$ cat config.mk
export PLATFORM = ihp-sg13g2
export DESIGN_NAME = datapath_pipe
export DESIGN_NICKNAME = d
export VERILOG_FILES = /design/src/rtl/datapath_pipe.sv
export SDC_FILE = /design/constraint.sdc
export NUM_CORES = 1
export LEC_CHECK = 0
export BUFFER_PORTS_ARGS = -buffer_cell sg13g2_buf_4
export CAP_MARGIN = 10
export CORE_ASPECT_RATIO = 0.6
export CORE_MARGIN = 22
export CORE_UTILIZATION = 45
export CTS_CLUSTER_DIAMETER = 100
export DETAILED_ROUTE_END_ITERATION = 10
export PLACE_DENSITY = 0.69
export REMOVE_ABC_BUFFERS = 1
export SLEW_MARGIN = 0
export SYNTH_ARGS = -nofsm -noshare
export SYNTH_HDL_FRONTEND = slang
export SYNTH_SLANG_ARGS = --single-unit
$ cat constraint.sdc
create_clock -name clk -period 4.8 [get_ports clk]
set_clock_uncertainty 0.2 [all_clocks]
set_input_delay 0.48 -clock clk [delete_from_list [all_inputs] [get_ports clk]]
set_output_delay 0.48 -clock clk [all_outputs]
set_load 0.02 [all_outputs]
$ cat src/rtl/datapath_pipe.sv
// datapath_pipe: pipelined processor datapath. It holds a register bank, an
// operand/constant mux with writeback bypass, a registered execute stage, an
// ALU, an unsigned comparator and a multi-cycle shift-add multiplier. The
// multiplier writes its double-width product into two registers.
//
// Ports:
//   clk, rst            clock; asynchronous active-high reset
//   in_valid/in_ready   instruction handshake (accept = in_valid && in_ready)
//   in_data, cte        LOAD value and constant operand
//   sel_mux_cte         bit0: A=cte, bit1: B=cte
//   sba, sbb, srd       operand read selects and destination register
//   sula, le            operation code and bank write enable
//   out_valid           one-cycle pulse per completed operation
//   out_data, out_cmp   registered low result and compare {gt,ge,eq,le,lt}
//   out_zero, out_carry registered flags of the last completed operation
//   dbg_sel, dbg_data   combinational bank read port for test
module datapath_pipe #(
  parameter int WIDTH = 8,
  parameter int NREG  = 16,
  parameter int SELW  = $clog2(NREG)
) (
  input  logic             clk,
  input  logic             rst,
  input  logic             in_valid,
  output logic             in_ready,
  input  logic [WIDTH-1:0] in_data,
  input  logic [WIDTH-1:0] cte,
  input  logic [1:0]       sel_mux_cte,
  input  logic [SELW-1:0]  sba,
  input  logic [SELW-1:0]  sbb,
  input  logic [SELW-1:0]  srd,
  input  logic [3:0]       sula,
  input  logic             le,
  output logic             out_valid,
  output logic [WIDTH-1:0] out_data,
  output logic [4:0]       out_cmp,
  output logic             out_zero,
  output logic             out_carry,
  input  logic [SELW-1:0]  dbg_sel,
  output logic [WIDTH-1:0] dbg_data
);

  localparam int            CW       = $clog2(WIDTH);
  localparam logic [CW-1:0] CNT_LAST = CW'(WIDTH - 1);
  localparam logic [3:0]    OP_MUL   = 4'd8;

  typedef enum logic [1:0] {IDLE, EXEC, MUL} state_t;
  state_t state, state_n;

  logic [WIDTH-1:0]   bank [NREG];
  logic [WIDTH-1:0]   a_p1, b_p1, din_p1;
  logic [3:0]         op_p1;
  logic [SELW-1:0]    rd_p1;
  logic               le_p1;
  logic [2*WIDTH-1:0] acc_p1, mc_p1;
  logic [WIDTH-1:0]   mp_p1;
  logic [CW-1:0]      cnt_p1;

  // {carry, result} of a single-cycle operation
  function automatic logic [WIDTH:0] alu(input logic [3:0] op,
                                         input logic [WIDTH-1:0] a,
                                         input logic [WIDTH-1:0] b,
                                         input logic [WIDTH-1:0] din);
    logic [WIDTH:0] r;
    r = '0;
    case (op)
      4'd0:    r = {1'b0, a} + {1'b0, b};
      4'd1:    r = {(a < b), a - b};
      4'd2:    r = {1'b0, a & b};
      4'd3:    r = {1'b0, a | b};
      4'd4:    r = {1'b0, a ^ b};
      4'd5:    r = {1'b0, ~a};
      4'd6:    r = {a[WIDTH-1], a[WIDTH-2:0], 1'b0};
      4'd7:    r = {a[0], 1'b0, a[WIDTH-1:1]};
      4'd9:    r = {1'b0, a};
      4'd10:   r = {1'b0, din};
      default: r = '0;
    endcase
    return r;
  endfunction

  // NOP codes and MUL (which has its own writeback path) never use this port
  function automatic logic writes_bank(input logic [3:0] op);
    return (op <= 4'd10) && (op != OP_MUL);
  endfunction

  function automatic logic [4:0] cmp5(input logic [WIDTH-1:0] a,
                                      input logic [WIDTH-1:0] b);
    return {(a > b), (a >= b), (a == b), (a <= b), (a < b)};
  endfunction

  logic [WIDTH:0]     alu_out;
  logic [WIDTH-1:0]   res;
  logic               exec_done, exec_wr, mul_last, accept;
  logic [2*WIDTH-1:0] prod_n;
  logic [SELW-1:0]    rd_hi;
  logic [WIDTH-1:0]   opa_bank, opb_bank, opa, opb;

  assign in_ready  = (state != MUL);
  assign accept    = in_valid && in_ready;
  assign alu_out   = alu(op_p1, a_p1, b_p1, din_p1);
  assign res       = alu_out[WIDTH-1:0];
  assign exec_done = (state == EXEC);
  assign exec_wr   = exec_done && le_p1 && writes_bank(op_p1);
  assign mul_last  = (state == MUL) && (cnt_p1 == CNT_LAST);
  assign prod_n    = acc_p1 + (mp_p1[0] ? mc_p1 : '0);
  assign rd_hi     = rd_p1 + SELW'(1);
  assign dbg_data  = bank[dbg_sel];

  // The op retiring on this edge has not reached the bank yet, so forward it
  assign opa_bank = (exec_wr && (rd_p1 == sba)) ? res : bank[sba];
  assign opb_bank = (exec_wr && (rd_p1 == sbb)) ? res : bank[sbb];
  assign opa      = sel_mux_cte[0] ? cte : opa_bank;
  assign opb      = sel_mux_cte[1] ? cte : opb_bank;

  always_comb begin
    state_n = state;
    case (state)
      IDLE, EXEC: begin
        if (accept) state_n = (sula == OP_MUL) ? MUL : EXEC;
        else        state_n = IDLE;
      end
      MUL:     if (cnt_p1 == CNT_LAST) state_n = IDLE;
      default: state_n = IDLE;
    endcase
  end

  always_ff @(posedge clk or posedge rst) begin
    if (rst) state <= IDLE;
    else     state <= state_n;
  end

  // Execute stage (p1): captured operands plus multiplier iteration state
  always_ff @(posedge clk or posedge rst) begin
    if (rst) begin
      a_p1   <= '0;
      b_p1   <= '0;
      din_p1 <= '0;
      op_p1  <= '0;
      rd_p1  <= '0;
      le_p1  <= 1'b0;
      acc_p1 <= '0;
      mc_p1  <= '0;
      mp_p1  <= '0;
      cnt_p1 <= '0;
    end else if (accept) begin
      a_p1   <= opa;
      b_p1   <= opb;
      din_p1 <= in_data;
      op_p1  <= sula;
      rd_p1  <= srd;
      le_p1  <= le;
      acc_p1 <= '0;
      mc_p1  <= {{WIDTH{1'b0}}, opa};
      mp_p1  <= opb;
      cnt_p1 <= '0;
    end else if (state == MUL) begin
      acc_p1 <= prod_n;
      mc_p1  <= {mc_p1[2*WIDTH-2:0], 1'b0};
      mp_p1  <= {1'b0, mp_p1[WIDTH-1:1]};
      cnt_p1 <= cnt_p1 + CW'(1);
    end
  end

  // Writeback stage (p2): bank update and registered outputs
  always_ff @(posedge clk or posedge rst) begin
    if (rst) begin
      for (int i = 0; i < NREG; i++) bank[i] <= '0;
      out_valid <= 1'b0;
      out_data  <= '0;
      out_cmp   <= '0;
      out_zero  <= 1'b0;
      out_carry <= 1'b0;
    end else begin
      out_valid <= 1'b0;
      if (exec_done) begin
        out_valid <= 1'b1;
        out_data  <= res;
        out_zero  <= (res == '0);
        out_carry <= alu_out[WIDTH];
        out_cmp   <= cmp5(a_p1, b_p1);
        if (exec_wr) bank[rd_p1] <= res;
      end else if (mul_last) begin
        out_valid <= 1'b1;
        out_data  <= prod_n[WIDTH-1:0];
        out_zero  <= (prod_n == '0);
        out_carry <= (prod_n[2*WIDTH-1:WIDTH] != '0);
        out_cmp   <= cmp5(a_p1, b_p1);
        if (le_p1) begin
          bank[rd_p1] <= prod_n[WIDTH-1:0];
          bank[rd_hi] <= prod_n[2*WIDTH-1:WIDTH];
        end
      end
    end
  end

endmodule

==> flow_summary.ini <==
[outcome]
status = completed

[placement]
dp_hpwl_mm = 61.4
dpl_cell_area_sq_mm = 0.0294
dp_cells = 1824
portBuffers = 66
post-place-ws_ns = 1.75
gp_congestion = 0.574

[cells_and_area]
layout_common_cells = o21ai_1, buf_1, dfrbpq_1
layout.cells.non_filler = 1858
finish.net_count = 1901
stdcell_area_sq_mm = 0.0309
layout-drive-gt1-share_pct = 5.92
layout_commonest_cell = o21ai_1
n_antenna_cell = 0
area_delta_synth_final_pct = 6.34

[setup_path]
start_kind = flip-flop
cp-end-kind = flip-flop
worstSetupPathType = flip-flop to flip-flop
worstPathRequired_ns = 4.73
crit_arrival_ns = 3.08
cp_max_fo = 8

[die]
die_area_sq_mm = 0.0896
die_w_microns = 372
core_area_sq_mm = 0.0632
fp-row-count = 51
dieHeight_microns = 241
tap_cells = 0
num_io_pins = 67
start_util_pct = 46.0

[sta]
tightest_slew_ns = 0.844
fin_tns_setup_ns = 0
max_freq_ghz = 0.317
hold_viol_final = 0
period_minus_slack_ns = 3.15
setup_violations = 0
maxSlewViolCount = 0
drv_fanout = 0
finalCritPeriodShare_pct = 65.6
layout_setup_ws_ns = 1.65
relSlewSlack_pct = 66.4
rsz0062_at_grt = no

[drt]
wl_metal4_mm = 3.59
ant_nets = 0
drtIter0Drc = 916
wl_per_cell_microns = 42.2
first_pass_iters = 5
route.metal3.wl_mm = 42.0
drc = 0
vias_per_cell = 7.76
wl_metal2_mm = 31.8
drt-total-wl_mm = 78.3
vias = 14400

[pwr]
clkPwrFrac_pct = 26.6
swShare_pct = 24.4
p_seq_share_pct = 52.8
p_leak_nw = 2190
p_comb_share_pct = 20.6
internal-power_w = 0.00449
ir_worst_vdd_mv = 4.40
powerDensity_mw_per_mm2 = 192
p_switching_w = 0.00145

[grt]
grt_usage_pct = 11.0
grt_pass1_wl_mm = 113
antenna_found_initial = 0
grt_pass1_vias = 14500
overflow = 0
grt_max_degree = 9

[clock_tree]
clkTransAtPathRegs_ns = 0.03
post-cts-setup-buffers = 0
clk_latency_ns = 0.26
cts_max_level = 2
clockBufferDepth = 3
clock_sinks = 222
postCtsResizedCells = 0
cts_made_buffers = 33
cts_hold_buf = 0
cts_tree = built
cts-root-buf = buf_16

[logic_synthesis]
netlist_instances = 1790
synth-main-ff-cell = dfrbpq_1
synth_cell_types = 35
synth_top_cell_by_area = dfrbpq_1
yosys-top-cells-area = dfrbpq_1, mux4_1, o21ai_1
synth.top_cell.area_share_pct = 37.4
yosysSeqAreaShare_pct = 37.4
ys_ff_latch = 222
synth-warning-count = 1
netlist_area_sq_mm = 0.0291
avgSynthCellArea_sq_um = 16.2

[hold_path]
hp-class = flip-flop to flip-flop

[flow_run]
max-cap-violations = 0
==> worst max-delay path, stage by stage (launching register included) <==
cell      delay (ns)
dfrbpq_1        0.22
a22oi_1         0.09
or2_1           0.16
a221oi_1        0.48
nand2_2         0.20
a221oi_1        0.31
buf_1           0.24
a21oi_1         0.07
o21ai_1         0.11
xnor2_1         0.45
buf_1           0.30
a22oi_1         0.11
o21ai_1         0.10
==> flip-flops by register name, summed over array words and instances, names as in the netlist, 2 cells and up <==
| register | cells |
|---|---|
| mc_p1 | 16 |
| rd_p1 | 4 |
| bank | 128 |
| cnt_p1 | 3 |
| state | 2 |
| din_p1 | 8 |
| b_p1 | 8 |
| out_data | 8 |
| mp_p1 | 8 |
| out_cmp | 5 |
| acc_p1 | 16 |
| a_p1 | 8 |
| op_p1 | 4 |
==> power by group through the flow <==
stage,clock (W),sequential [W],combinational (W)
floorplan,0,0.00315,0.000708
global placement,0,0.00313,0.00117
detailed placement,0,0.00315,0.00119
CTS,0.00157,0.00313,0.00120
global route,0.00164,0.00316,0.00130
finish,0.00158,0.00314,0.00123
==> synthesized netlist by cell type (6+ instances only) <==
master	instances
buf_2	68
nor2b_1	30
nor3_1	30
nand4_1	6
nand3b_1	10
mux2_1	54
xor2_1	26
a21oi_1	63
nor4_1	11
nand3_1	47
buf_8	10
a22oi_1	160
a221oi_1	14
xnor2_1	21
a21o_1	20
buf_4	9
nand2b_1	30
or2_1	19
inv_1	70
mux4_1	119
buf_1	169
and3_1	7
nor2_1	84
dfrbpq_1	222
o21ai_1	253
nand2_1	208
and2_1	14
==> final timing paths <==
check	cells past startpoint	start	slack, ns	endpoint
max in group asynchronous	8	rst	2.69	op_p1[3]$_DFFE_PP0P_
hold reg to reg	2	mp_p1[4]$_DFFE_PP0P_	0.09	mp_p1[3]$_DFFE_PP0P_
setup / recovery	12	mc_p1[0]$_DFFE_PP0P_	1.65	bank[13]$_DFFE_PP0P_
min in group asynchronous	2	rst	0.40	out_valid$_DFF_PP0_
hold / removal	2	mp_p1[4]$_DFFE_PP0P_	0.09	mp_p1[3]$_DFFE_PP0P_
setup reg to reg	12	mc_p1[0]$_DFFE_PP0P_	1.65	bank[13]$_DFFE_PP0P_
==> cells by family (layout without fill, tap and decap cells) <==
kind of cell | count (synthesis) | in the layout | share of synthesized area, %
AOI/OAI and AO/OA | 512 | 512 | 17.5
xor gates and xnor gates | 47 | 47 | 2.35
buffers and inverters | 329 | 397 | 9.13
DFF | 222 | 222 | 37.4
muxes | 173 | 173 | 19.0
and+or+nand+nor | 507 | 507 | 14.6
==> metal layers <==
metal | part of all wire (%) | vias to the layer above | track usage [%]
Metal3 | 54 | 609 | 21.8
Metal2 | 41 | 6916 | 21.5
Metal1 | - | 6822 | -
Metal5 | 1.2 | - | 0.285
Metal4 | 4.6 | 64 | 0.290
==> layout make-up <==
class | count | area [sq um]
inverter | 72 | 396
timing repair buffer | 291 | 2590
multi-input combinational | 1239 | 15500
clock buffer | 33 | 1500
sequential | 222 | 10900
fill | 3602 | 32300
clock inverter | 1 | 7.26
==> stage by stage <==
| stage | util [%] | power (W) | hold slack (ns) |
|---|---|---|---|
| finish | 48.9 | 0.00594 | 0.0933 |
| global route | 48.9 | 0.00610 | 0.105 |
| CTS | 48.9 | 0.00590 | 0.0887 |
| detailed placement | 46.5 | 0.00434 | 0.0817 |
| global placement | 46.5 | 0.00431 | 0.0726 |
| floorplan | - | 0.00386 | 0.0605 |
Power figures use the tool's default switching activity.
